`src/rtl/fifo_1d_32to64_pkg.sv`:
```
// Shared types for the 32-to-64 packer: the 65-bit buffered word and the
// rule that builds it from the assembly register and the incoming half-word.
package fifo_1d_32to64_pkg;

  typedef struct packed {
    logic        half;
    logic [63:0] data;
  } word_t;

  // With a pending high half the new beat completes the word; otherwise the
  // beat is a lone last half placed in the upper lane with a zeroed lower lane.
  function automatic word_t make_word(input logic        hi_valid,
                                      input logic [31:0] hi,
                                      input logic [31:0] lo_in);
    word_t w;
    if (hi_valid) begin
      w.half = 1'b0;
      w.data = {hi, lo_in};
    end else begin
      w.half = 1'b1;
      w.data = {lo_in, 32'h0};
    end
    return w;
  endfunction

endpackage

```
`src/rtl/fifo_1d_32to64_fifo_2d.sv`:
```
// Generic two-entry register FIFO with valid/ready on both sides; the read
// side is driven straight from the head register.
module fifo_2d #(
  parameter int WIDTH = 65
) (
  input  logic             clk,
  input  logic             rst,
  input  logic [WIDTH-1:0] i_wr_data,
  input  logic             i_wr_valid,
  output logic             o_wr_ready,
  output logic [WIDTH-1:0] o_rd_data,
  output logic             o_rd_valid,
  input  logic             i_rd_ready
);

  logic [WIDTH-1:0] r_mem [2];
  logic             r_wr_ptr;
  logic             r_rd_ptr;
  logic [1:0]       r_count;
  logic             w_push;
  logic             w_pop;

  // Ready depends only on stored occupancy, never on the read side this cycle.
  assign o_wr_ready = (r_count != 2'd2);
  assign o_rd_valid = (r_count != 2'd0);
  assign w_push     = i_wr_valid & o_wr_ready;
  assign w_pop      = o_rd_valid & i_rd_ready;
  assign o_rd_data  = r_mem[r_rd_ptr];

  always_ff @(posedge clk or posedge rst) begin
    if (rst) begin
      r_wr_ptr <= 1'b0;
      r_rd_ptr <= 1'b0;
      r_count  <= 2'd0;
    end else begin
      if (w_push) r_wr_ptr <= ~r_wr_ptr;
      if (w_pop)  r_rd_ptr <= ~r_rd_ptr;
      case ({w_push, w_pop})
        2'b10:   r_count <= r_count + 2'd1;
        2'b01:   r_count <= r_count - 2'd1;
        default: r_count <= r_count;
      endcase
    end
  end

  // Storage is not reset; contents are only observed while o_rd_valid is high.
  always_ff @(posedge clk) begin
    if (w_push) r_mem[r_wr_ptr] <= i_wr_data;
  end

endmodule

```
`src/rtl/fifo_1d_32to64.sv`:
```
// Packs 32-bit half-words into 64-bit words (first half in the upper lane),
// with a_last flushing a lone half, buffered through a two-entry output FIFO.
module fifo_1d_32to64
  import fifo_1d_32to64_pkg::*;
(
  input  logic        clk,
  input  logic        rst,
  input  logic [31:0] a_data,
  input  logic        a_valid,
  input  logic        a_last,
  output logic        a_ready,
  output logic [63:0] b_data,
  output logic        b_half,
  output logic        b_valid,
  input  logic        b_ready
);

  logic [31:0] r_hi;
  logic        r_hi_valid;
  logic        w_accept;
  logic        w_push;
  logic        w_wr_ready;
  logic        w_rd_valid;
  word_t       w_push_word;
  word_t       w_head;

  assign a_ready     = w_wr_ready;
  assign w_accept    = a_valid & w_wr_ready;
  assign w_push      = w_accept & (r_hi_valid | a_last);
  assign w_push_word = make_word(r_hi_valid, r_hi, a_data);

  // A held high half is always completed by the next beat, whatever a_last says.
  always_ff @(posedge clk or posedge rst) begin
    if (rst) begin
      r_hi_valid <= 1'b0;
    end else if (w_accept) begin
      r_hi_valid <= ~r_hi_valid & ~a_last;
    end
  end

  always_ff @(posedge clk) begin
    if (w_accept && !r_hi_valid) r_hi <= a_data;
  end

  fifo_2d #(
    .WIDTH(65)
  ) u_obuf (
    .clk       (clk),
    .rst       (rst),
    .i_wr_data (w_push_word),
    .i_wr_valid(w_push),
    .o_wr_ready(w_wr_ready),
    .o_rd_data (w_head),
    .o_rd_valid(w_rd_valid),
    .i_rd_ready(b_ready)
  );

  // b_half is masked so it reads zero whenever no word is presented.
  assign b_valid = w_rd_valid;
  assign b_data  = w_head.data;
  assign b_half  = w_rd_valid & w_head.half;

endmodule

```
`config.mk`:
```
export PLATFORM = ihp-sg13g2
export DESIGN_NAME = fifo_1d_32to64
export DESIGN_NICKNAME = d
export VERILOG_FILES = /design/src/rtl/fifo_1d_32to64_pkg.sv /design/src/rtl/fifo_1d_32to64_fifo_2d.sv /design/src/rtl/fifo_1d_32to64.sv
export SDC_FILE = /design/constraint.sdc
export NUM_CORES = 1
export LEC_CHECK = 0
export CAP_MARGIN = 0
export CORE_UTILIZATION = 45
export CTS_BUF_LIST = sg13g2_buf_4
export CTS_CLUSTER_DIAMETER = 80
export DETAILED_ROUTE_END_ITERATION = 16
export DONT_BUFFER_PORTS = 1
export GPL_ROUTABILITY_DRIVEN = 0
export HOLD_SLACK_MARGIN = 0.02
export RECOVER_POWER = 100
export SYNTH_ARGS = -nofsm -noshare
export SYNTH_HDL_FRONTEND = slang
export SYNTH_HIERARCHICAL = 1
export SYNTH_SLANG_ARGS = --single-unit
```
`constraint.sdc`:
```
create_clock -name clk -period 4 [get_ports clk]
set_input_delay 0.4 -clock clk [delete_from_list [all_inputs] [get_ports clk]]
set_output_delay 0.4 -clock clk [all_outputs]
set_load 0.02 [all_outputs]
```
### Yosys cells after proc, flatten, opt, wreduce, memory -nomap -nowiden

Memories as Yosys holds them, arrays and structs flattened.
Index checks and enable logic that the tools add are counted.
W data, S select, Z words.

| storage, ports and cells | value |
|---|---|
| register bits | 37 |
| latch bits | 0 |
| RAM bits | 130 |
| ROM bits | 0 |
| output and inout port bits | 67 |
| word-level logic and storage cells | 30 |
| memories kept | 1 |

| operators by class | value |
|---|---|
| add/sub/neg operators | 2 |
| $mul | 0 |
| divide/modulo/power cells | 0 |
| order comparisons | 0 |
| equal/unequal tests | 3 |
| shift operators | 0 |
| mux-type cells | 4 |
| bitwise gates (word level) | 11 |
| reduce and logical (&&, ||, !) cells | 4 |

Memories:

| name | depth | width | read ports | clocked after Yosys merged registers in | write ports | line | text |
|---|---|---|---|---|---|---|---|
| u_obuf.r_mem | 2 | 65 | 1 | 0 | 1 | fifo_1d_32to64_fifo_2d.sv:16 | `logic [WIDTH-1:0] r_mem [2];` |

Operators with widths:

| operator | number |
|---|---|
| $mux W65 | 1 |
| $and A1 B1 Y1 | 6 |
| $not A1 Y1 | 4 |
| $pmux W2 S2 | 1 |
| $reduce_bool A2 Y1 | 2 |
| $add A2 B1 Y2 const B | 1 |
| $eq A2 B1 Y1 const B | 1 |
| $eq A2 B2 Y1 const B | 1 |
| $mux W1 | 2 |
| $ne A2 B2 Y1 const B | 1 |
| $sub A2 B1 Y2 const B | 1 |
| $logic_and A1 B1 Y1 | 1 |
| $logic_not A1 Y1 | 1 |
| $or A1 B1 Y1 | 1 |

### Longest topological paths before layout

Gate-level depths: netlist of run 1.

| logic depth | value |
|---|---|
| word-level depth | 6 |
| mapped depth | 11 |
| gate-level depth less buffers | 6 |

### Modules after synthesis

The synthesis of run 1 kept the hierarchy.

By module, submodules not included:

| module | times used | cells each | area each (um^2) | sequential area each (um^2) |
|---|---|---|---|---|
| fifo_2d | 1 | 376 | 11026.1 | 6564.5 |
| fifo_1d_32to64 | 1 | 150 | 3304.0 | 1616.6 |

### Worst setup path after synthesis of run 1

No wires, ideal clock.

| timing path | value |
|---|---|
| kind | input-to-reg |
| start | input port a_valid |
| end | memory u_obuf.r_mem[0][32] |
| data arrival time | 1.241 ns |
| data required time | 3.878 ns |
| path slack | 2.637 ns |
| stages on the path | 9 |
| buffers on the path | 4 |
| cell sequence | nand2_1 -> nor2_1 -> buf_8 -> nor2b_1 -> and2_1 -> buf_4 -> buf_16 -> buf_16 -> mux2_1 |

| between the ends | value |
|---|---|
| longest elaborated chain between the ends | 5 |

Ends and longest elaborated chain:

| what | line | text |
|---|---|---|
| start: declaration | fifo_1d_32to64.sv:9 | `input logic a_valid,` |
| $and A1 B1 Y1 | fifo_1d_32to64.sv:28 | `assign w_accept = a_valid & w_wr_ready;` |
| $and A1 B1 Y1 | fifo_1d_32to64.sv:29 | `assign w_push = w_accept & (r_hi_valid \| a_last);` |
| named net w_push | fifo_1d_32to64.sv:21 | `logic w_push;` |
| $and A1 B1 Y1 | fifo_1d_32to64_fifo_2d.sv:26 | `assign w_push = i_wr_valid & o_wr_ready;` |
| $mux W1 | fifo_1d_32to64_fifo_2d.sv:48 | `if (w_push) r_mem[r_wr_ptr] <= i_wr_data;` |
| $mux W1 (not written as such) | fifo_1d_32to64_fifo_2d.sv:48 |  |
| end: declaration | fifo_1d_32to64_fifo_2d.sv:16 |  |

The timed path passes the listed nets, and every way through them passes these cells.

### Worst setup path in the final report of run 1

| timing path | value |
|---|---|
| start | register u_obuf.r_count[0] |
| end | memory u_obuf.r_mem[0][35] |

| between the ends | value |
|---|---|
| longest elaborated chain between the ends | 6 |

Ends and longest elaborated chain:

| what | line | text |
|---|---|---|
| start: declaration | fifo_1d_32to64_fifo_2d.sv:19 | `logic [1:0] r_count;` |
| start signal: assignment | fifo_1d_32to64_fifo_2d.sv:39 | `2'b10: r_count <= r_count + 2'd1;` |
| start signal: assignment | fifo_1d_32to64_fifo_2d.sv:40 | `2'b01: r_count <= r_count - 2'd1;` |
| start signal: assignment | fifo_1d_32to64_fifo_2d.sv:41 | `default: r_count <= r_count;` |
| $ne A2 B2 Y1 | fifo_1d_32to64_fifo_2d.sv:24 | `assign o_wr_ready = (r_count != 2'd2);` |
| named net a_ready | fifo_1d_32to64.sv:11 | `output logic a_ready,` |
| $and A1 B1 Y1 | fifo_1d_32to64.sv:28 |  |
| $and A1 B1 Y1 | fifo_1d_32to64.sv:29 |  |
| named net w_push | fifo_1d_32to64.sv:21 |  |
| $and A1 B1 Y1 | fifo_1d_32to64_fifo_2d.sv:26 |  |
| $mux W1 | fifo_1d_32to64_fifo_2d.sv:48 |  |
| $mux W1 (not written as such) | fifo_1d_32to64_fifo_2d.sv:48 |  |

The timed path passes the listed nets, and every way through them passes these cells.

==> results of run 1 <==
[power groups by stage]
stage          clock network, mW  registers (mW)  logic, mW
5_1_grt                    0.947            3.76       2.22
4_1_cts                    0.877            3.70       2.10
3_3_place_gp                   0            3.70       2.06
3_5_place_dp                   0            3.73       2.09
2_1_floorplan                  0            3.61       1.95
6_report                   0.851            3.69       2.05
[layout by cell type (no fill, tap or decap)]
cell type  count
inv_1         10
mux2_1       260
and2_1        35
nand3b_1       2
nand2b_1       3
dfrbpq_1     167
o21ai_1        1
xnor2_1        2
or2_1          1
nor2_1         3
nand3_1        1
and3_1         1
a21oi_1        3
tiehi        162
buf_1         41
nor2b_1        2
buf_4         49
nand2_1        3
[layout make-up]
| class | count | area, sq um | area share |
|---|---|---|---|
| sequential | 167 | 8180 | 0.522 |
| inverter | 3 | 16.3 | 0.00104 |
| multi-input combinational | 317 | 5250 | 0.335 |
| clock buffer | 49 | 711 | 0.0454 |
| tie | 162 | 1180 | 0.0751 |
| clock inverter | 7 | 38.1 | 0.00243 |
| timing repair buffer | 41 | 298 | 0.0190 |
[path summary, 6_finish.rpt]
check                                       start  slack (ns)             endpoint
worst max-delay path            u_obuf/r_count[0]        1.70  u_obuf/r_mem[0][35]
worst min-delay path                      b_ready        0.13      u_obuf/r_rd_ptr
worst max register to register  u_obuf/r_count[0]        1.70  u_obuf/r_mem[0][35]
worst min register to register    u_obuf/r_wr_ptr        0.31      u_obuf/r_wr_ptr
max in group asynchronous                     rst        3.75      u_obuf/r_wr_ptr
min in group asynchronous                     rst        0.14           r_hi_valid
[stage by stage]
stage	utilization	hold WS [ns]	setup WS (ns)
floorplan	-	0.269	2.64
global placement	0.482	0.281	1.88
detailed placement	0.482	0.289	1.78
CTS	0.506	0.104	1.77
global route	0.506	0.0748	1.46
finish	0.506	0.129	1.70
[registers in the layout (all words and copies together), names as in the netlist]
name	count
r_hi	32
r_hi_valid	1
u_obuf/r_count	2
u_obuf/r_mem	130
u_obuf/r_rd_ptr	1
u_obuf/r_wr_ptr	1
[worst max-delay path: cells and delay by family (launching register included)]
kind / cells / cell delay (ns)
mux: 1 / 0.21
simple gates: 5 / 0.93
flops: 1 / 0.24
buf+inv: 3 / 0.78
[Yosys cell counts]
cell type    n
mux2_1     260
dfrbpq_1   167
and2_1      35
buf_16      12
buf_2       12
buf_8        6
buf_1        4
a21oi_1      3
buf_4        3
inv_1        3
nand2_1      3
nor2_1       3
nand2b_1     2
nand3b_1     2
nor2b_1      2
tiehi        2
xnor2_1      2
and3_1       1
nand2b_2     1
nand3_1      1
o21ai_1      1
or2_1        1
[layer usage]
layer | routed length (um) | vias to the layer above | global-route usage
Metal5 | 0 | - | 0
Metal4 | 37 | 0 | 0
Metal3 | 9840 | 6 | 0.106
Metal2 | 12300 | 1889 | 0.166
Metal1 | - | 2258 | -
[logic make-up after synthesis]
kind of cell	after synthesis	synth area share
muxes	260	0.329
other	2	0.00101
xor gates and xnor gates	2	0.00203
AOI/OAI and AO/OA	4	0.00253
and+or+nand+nor	51	0.0327
DFF	167	0.571
buffers and inverters	40	0.0617
==> flow_summary.json, run 1 <==
{
  "avgSynthCellArea_sq_um": 27.2,
  "max_slew.worst_pin.slew_ns": 0.591,
  "diodes": 0,
  "path_cells": "nand2b_1 > nand2_1 > nor2_1 > nor2b_1 > and2_1 > buf_1 > buf_1 > buf_1 > mux2_1",
  "seqPwrFrac": 0.560,
  "cts_resized": 0,
  "hold_buffers": 0,
  "core_region_area_sq_um": 31000,
  "fin_area_sq_um": 15700,
  "drc": 0,
  "initial_utilization": 0.463,
  "synth.area.top_cells": "dfrbpq_1 57%, mux2_1 33%, buf_16 3.8%",
  "rsz0062_at_grt": "false",
  "finalSetupViolCount": 0,
  "min_path_cells": 2,
  "nNetsFinal": 778,
  "start_kind": "flop",
  "violations": "fanout limit",
  "relSlewSlack": 0.764,
  "cts.sinks": 167,
  "maxCapViolCount": 0,
  "fin_worst_skew_ns": 0.00909,
  "intPower_mw": 4.95,
  "grt_max_degree": 17,
  "clock_power_share": 0.129,
  "nWellTaps": 0,
  "grt_first_pass_wirelength_um": 34000,
  "dieArea_sq_um": 45600,
  "drt_iter0_drc": 135,
  "finalPower_mw": 6.59,
  "switching_share": 0.249,
  "switching_power_mw": 1.64,
  "detail-route-antenna-nets": 0,
  "clk_pin_slew_ns": 0.04,
  "fin_setup_tns_ns": 0,
  "ys_ff_latch": 167,
  "cts_made_buffers": 49,
  "dpl_cell_area_sq_um": 14900,
  "grt_overflow_total": 0,
  "leakage_nw": 1040,
  "root_buffer": "buf_4",
  "port_buffers": 0,
  "antenna_found_initial": 0,
  "slowest_stage": "buf_1",
  "die_h_um": 213,
  "place_inst": 690,
  "cts_tree": "done",
  "routed_wl_um": 22200,
  "num_rows": 46,
  "max_freq_mhz": 435,
  "detail_route.wl_per_cell_um": 29.8,
  "instances_no_fill": 746,
  "p_per_area_nw_per_um2": 421,
  "viasPerCell": 5.57,
  "yosys.area.top_type": "dfrbpq_1",
  "p_comb_frac": 0.311,
  "fin_crit_ns": 2.30,
  "worstPathRequired_ns": 4.27,
  "first_pass_iters": 4,
  "netlist_area_sq_um": 14300,
  "grt_pass1_vias": 4758,
  "slowest_delay_ns": 0.27,
  "critPathMostFrequentCell": "buf_1",
  "drv_fanout": 1,
  "fp.dieW_um": 213,
  "synth_top_area_share": 0.571,
  "arrival_ns": 2.57,
  "ys.warnings.count": 4,
  "netlist_instances": 526,
  "r2r_cells": 9,
  "areaGrowthSynthToFinish_pct": 9.32,
  "io_pins": 104,
  "crit_type": "reg -> reg",
  "status": "finished, violations left",
  "drive_gt1_frac": 0.0657,
  "crit_path_max_fanout": 8,
  "finalCritPeriodShare": 0.574,
  "grtUsageTotal": 0.0665,
  "ir_worst_vdd_v": 0.00769,
  "finalHoldViolCount": 0,
  "crit_path_end_kind": "flop",
  "clock_latency_ns": 0.39,
  "hp-class": "in -> reg",
  "via_count": 4153,
  "synth_cell_types": 22,
  "ctsLongestPathBuffers": 3,
  "postCtsSetupRepairBufs": 0,
  "dp_hpwl_um": 16900,
  "maxSlewViolCount": 0,
  "ys_seq_area_frac": 0.571,
  "htreeDepth": 5,
  "fillers": 1683
}
(Power assumes the default switching activity.)
==> inputs of run 2 (changes only) <==
- clock period: 4 -> 2.2 ns (I/O delays scaled with it)
==> run 2 against run 1 <==
  * The run still ends with fanout limit unresolved
  * Via count rose by 5.7%
  * Worst hold slack got worse by 0.066 ns
  * Design area grew 6.3%
  * Critical path type unchanged
  * Critical endpoint is now u_obuf/r_mem[1][57]
  * Largest power group unchanged
==> flow_summary.json, run 2 (synthesis results as in run 1) <==
{
  "routed_wl_um": 23200,
  "crit_path_end_kind": "flop",
  "dieArea_sq_um": 45600,
  "leakage_nw": 1010,
  "hp-class": "in -> reg",
  "min_path_cells": 2,
  "via_count": 4391,
  "viasPerCell": 5.45,
  "postCtsSetupRepairBufs": 0,
  "htreeDepth": 5,
  "ctsLongestPathBuffers": 3,
  "grt_max_degree": 17,
  "largest_reg_flops": 130,
  "reg_top3": "u_obuf/r_mem (130), r_hi (32), u_obuf/r_count (2)",
  "grt_overflow_total": 0,
  "grt_pass1_vias": 4933,
  "cts_made_buffers": 49,
  "detail_route.wl_per_cell_um": 28.8,
  "arrival_ns": 2.21,
  "drt_iter0_drc": 135,
  "die_h_um": 213,
  "cts.sinks": 167,
  "crit_type": "reg -> reg",
  "dp_hpwl_um": 16500,
  "grtUsageTotal": 0.0683,
  "top_register": "u_obuf/r_mem",
  "hold_slack_ns": 0.0632,
  "grt_first_pass_wirelength_um": 34900,
  "p_per_area_nw_per_um2": 724,
  "root_buffer": "buf_4",
  "num_rows": 46,
  "finalCritPeriodShare": 0.878,
  "layout_commonest_cell": "mux2_1",
  "rr_startpoint": "u_obuf/r_count[0]",
  "fp.dieW_um": 213,
  "violations": "fanout limit",
  "fin_crit_ns": 1.93,
  "hold_end": "u_obuf/r_mem[0][58]",
  "max_freq_mhz": 518,
  "fin_worst_skew_ns": 0.0100,
  "crit_path_max_fanout": 8,
  "regToRegEndpoint": "u_obuf/r_mem[1][57]",
  "detail-route-antenna-nets": 0,
  "drive_gt1_frac": 0.0707,
  "initial_utilization": 0.463,
  "drv_fanout": 1,
  "nWellTaps": 0,
  "multi_input_area_sq_um": 5250,
  "clk_pin_slew_ns": 0.05,
  "diodes": 0,
  "clock_latency_ns": 0.39,
  "finalHoldViolCount": 0,
  "start_kind": "flop",
  "ir_worst_vdd_v": 0.00673,
  "first_pass_iters": 4,
  "utilization": 0.538,
  "r2r_slack_ns": 0.27,
  "seq_area_sq_um": 8180,
  "maxSlewViolCount": 0,
  "worstPathRequired_ns": 2.48,
  "relSlewSlack": 0.881,
  "io_pins": 104,
  "fin_area_sq_um": 16700,
  "antenna_found_initial": 0,
  "min_from": "a_data[26]",
  "nNetsFinal": 838,
  "finalSetupViolCount": 0,
  "rsz0062_at_grt": "false",
  "cts_tree": "done",
  "dpl_cell_area_sq_um": 14900,
  "fillers": 1589,
  "status": "finished, violations left",
  "layout_common_cells": "260 x mux2_1, 167 x dfrbpq_1, 162 x tiehi",
  "fin_setup_tns_ns": 0,
  "maxCapViolCount": 0,
  "drc": 0,
  "r2r_cells": 7,
  "core_region_area_sq_um": 31000,
  "max_slew.worst_pin.slew_ns": 0.298,
  "areaGrowthSynthToFinish_pct": 16.2,
  "port_buffers": 0
}
## run 2: worst max path at each step
stage,startpoint,to,depth (start not counted)
6_report,u_obuf/r_count[0],u_obuf/r_mem[1][57],7
5_1_grt,u_obuf/r_count[0],u_obuf/r_mem[0][29],8
2_1_floorplan,u_obuf/r_count[0],u_obuf/r_mem[0][32],10
3_5_place_dp,u_obuf/r_count[0],u_obuf/r_mem[1][61],7
4_1_cts,u_obuf/r_count[0],u_obuf/r_mem[1][30],7
3_3_place_gp,u_obuf/r_count[0],u_obuf/r_mem[1][30],7
## run 2: worst max-delay path: stages, from the launching register on
cell,delay [ns]
dfrbpq_1,0.24
nand2b_1,0.24
nand2_1,0.13
nor2_1,0.25
and3_1,0.29
buf_1,0.24
buf_2,0.23
mux2_1,0.20
## run 2: layout make-up
| type | count | area share |
|---|---|---|
| Multi-Input combinational cell | 317 | 0.315 |
| Timing Repair Buffer | 101 | 0.0770 |
| Tie cell | 162 | 0.0706 |
| Inverter | 3 | 0.000981 |
| Sequential cell | 167 | 0.491 |
| Clock buffer | 49 | 0.0427 |
| Clock inverter | 7 | 0.00229 |
## run 2: where the power goes
group          total (mW)  internal (mW)  switching [mW]
combinational        3.78           2.05            1.74
sequential           6.72           6.20           0.522
clock                1.56          0.823           0.736
total                12.1           9.07            3.00
## run 2: per-layer routing
metal | track usage | wire, um | share of wire
Metal5 | 0 | 0 | 0
Metal2 | 0.170 | 13000 | 0.56
Metal4 | 0.000291 | 84 | 0.0036
Metal3 | 0.109 | 10100 | 0.44
## run 2: timing repair
action,CTS,global route
hold endpoints to repair,57,52
gates resized for setup,0,0
hold buffers,36,23
## run 2: per-stage QoR
step                setup slack (ns)  power, mW  instances
floorplan                      0.851       10.1        686
global placement               0.454       10.4        691
detailed placement             0.368       10.6        691
CTS                            0.337       12.2        783
global route                   0.104       12.7        806
finish                         0.268       12.1        806
==> inputs of run 3 (changes only) <==
- RECOVER_POWER: 100 -> not set
==> run 3 against run 2 <==
  * The flow still finishes with violations (fanout limit)
  * Critical path depth did not move
  * Cell count did not move
  * Sequential power barely moved
  * Total power about the same
  * Critical endpoint unchanged
  * Largest cell class unchanged
  * Highest routed layer unchanged
==> flow_summary.json, run 3 (synthesis results as in run 1) <==
{
  "initial_utilization": 0.463,
  "regToRegEndpoint": "u_obuf/r_mem[1][57]",
  "relSlewSlack": 0.890,
  "fin_crit_ns": 1.85,
  "drc": 0,
  "r2r_slack_ns": 0.35,
  "grt_overflow_total": 0,
  "r2r_cells": 7,
  "crit_path_max_fanout": 8,
  "finalSetupViolCount": 0,
  "die_h_um": 213,
  "hold_slack_ns": 0.0630,
  "clock_power_share": 0.129,
  "critPathTopFamily": "simple AND/OR/NAND/NOR gates",
  "clk_pin_slew_ns": 0.05,
  "dieArea_sq_um": 45600,
  "core_region_area_sq_um": 31000,
  "crit_path_end_kind": "flop",
  "finalCritPeriodShare": 0.840,
  "diodes": 0,
  "finalHoldViolCount": 0,
  "utilization": 0.538,
  "endpoint": "u_obuf/r_mem[1][57]",
  "fin_setup_tns_ns": 0,
  "port_buffers": 0,
  "ir_worst_vdd_v": 0.00673,
  "grt_max_degree": 17,
  "worst-path-stages": 7,
  "detail-route-antenna-nets": 0,
  "htreeDepth": 5,
  "drv_fanout": 1,
  "fp.dieW_um": 213,
  "violations": "fanout limit",
  "p_comb_frac": 0.314,
  "status": "finished, violations left",
  "dr_wl_metal3_um": 10100,
  "intPower_mw": 9.07,
  "via_count": 4404,
  "layout_commonest_cell": "mux2_1",
  "io_pins": 104,
  "p_per_area_nw_per_um2": 724,
  "worstSetupStartpoint": "u_obuf/r_count[0]",
  "areaGrowthSynthToFinish_pct": 16.2,
  "grt_pass1_vias": 4933,
  "num_rows": 46,
  "switching_share": 0.248,
  "switching_power_mw": 3.00,
  "max_freq_mhz": 541,
  "start_kind": "flop",
  "rsz0062_at_grt": "false",
  "cts.sinks": 167,
  "maxSlewViolCount": 0,
  "antenna_found_initial": 0,
  "viasPerCell": 5.46,
  "hold_buffers": 36,
  "maxCapViolCount": 0,
  "rr_startpoint": "u_obuf/r_count[0]",
  "finalPower_mw": 12.1,
  "drive_gt1_frac": 0.0720,
  "fin_worst_skew_ns": 0.0101,
  "seqPwrFrac": 0.557,
  "slowest_stage": "and3_1",
  "metal4_length_um": 135,
  "top_register": "u_obuf/r_mem",
  "slowest_delay_ns": 0.29,
  "first_pass_iters": 4,
  "clock_latency_ns": 0.39,
  "detail_route.wl_per_cell_um": 28.8,
  "nWellTaps": 0,
  "cp_num_buf_inv": 2,
  "max_slew.worst_pin.slew_ns": 0.275,
  "root_buffer": "buf_4",
  "worstPathRequired_ns": 2.48,
  "cts_made_buffers": 49,
  "largest_reg_flops": 130,
  "drt_iter0_drc": 135,
  "routed_wl_um": 23200,
  "grt_first_pass_wirelength_um": 34900,
  "layout_common_cells": "260 x mux2_1, 167 x dfrbpq_1, 162 x tiehi",
  "crit_type": "reg -> reg",
  "dp_hpwl_um": 16500,
  "cts_tree": "done",
  "leakage_nw": 1010,
  "cts_resized": 0,
  "arrival_ns": 2.13,
  "reg_top3": "u_obuf/r_mem (130), r_hi (32), u_obuf/r_count (2)",
  "path_cells": "nand2b_2 > nand2_1 > nor2_1 > and3_1 > buf_1 > buf_2 > mux2_1",
  "hp-class": "in -> reg",
  "nNetsFinal": 838,
  "wl_metal2_um": 13000,
  "postCtsSetupRepairBufs": 0,
  "grtUsageTotal": 0.0683,
  "ctsLongestPathBuffers": 3
}
-- run 3: cell types whose count changed in the layout (fill, tap and decap cells not counted) --
cell | before | now
nand2b_1 | 3 | 2
nand2b_2 | 0 | 1
-- run 3: layout make-up --
| class | count | area, sq um |
|---|---|---|
| Tie cell | 162 | 1180 |
| Multi-Input combinational cell | 317 | 5250 |
| Timing Repair Buffer | 101 | 1280 |
| Fill cell | 1587 | 14300 |
| Clock inverter | 7 | 38.1 |
| Sequential cell | 167 | 8180 |
| Clock buffer | 49 | 711 |
| Inverter | 3 | 16.3 |
-- run 3: layer usage --
layer   vias up  track usage  part of all wire
Metal5        -            0                 0
Metal1     2384            -                 -
Metal2     1995        0.170              0.56
Metal4        0     0.000291            0.0058
Metal3       25        0.109              0.44
-- run 3: how the worst min path moves through the flow --
stage | from | to | slack [ns] | cells past startpoint
floorplan | u_obuf/r_wr_ptr | u_obuf/r_wr_ptr | 0.27 | 1
global placement | u_obuf/r_wr_ptr | u_obuf/r_wr_ptr | 0.29 | 1
detailed placement | u_obuf/r_wr_ptr | u_obuf/r_wr_ptr | 0.29 | 1
CTS | rst | u_obuf/r_count[0] | 0.02 | 1
global route | a_data[28] | u_obuf/r_mem[0][60] | 0.02 | 2
finish | a_data[26] | u_obuf/r_mem[0][58] | 0.06 | 2
-- run 3: power groups by stage --
| stage | registers (mW) | clock network [mW] | logic [mW] |
|---|---|---|---|
| 3_3_place_gp | 6.72 | 0 | 3.73 |
| 6_report | 6.72 | 1.56 | 3.79 |
| 3_5_place_dp | 6.79 | 0 | 3.77 |
| 2_1_floorplan | 6.56 | 0 | 3.55 |
| 4_1_cts | 6.74 | 1.61 | 3.84 |
| 5_1_grt | 6.83 | 1.75 | 4.11 |
-- run 3: worst register-to-register path: stages (launching register included) --
cell,delay (ns)
dfrbpq_1,0.24
nand2b_2,0.19
nand2_1,0.10
nor2_1,0.24
and3_1,0.29
buf_1,0.24
buf_2,0.23
mux2_1,0.20
-- run 3: through the flow --
stage | cells | setup WS [ns] | area, sq um
2_1_floorplan | 686 | 0.851 | 15500
3_3_place_gp | 691 | 0.454 | 14900
3_5_place_dp | 691 | 0.368 | 14900
4_1_cts | 783 | 0.337 | 16300
5_1_grt | 806 | 0.189 | 16700
6_report | 806 | 0.351 | 16700
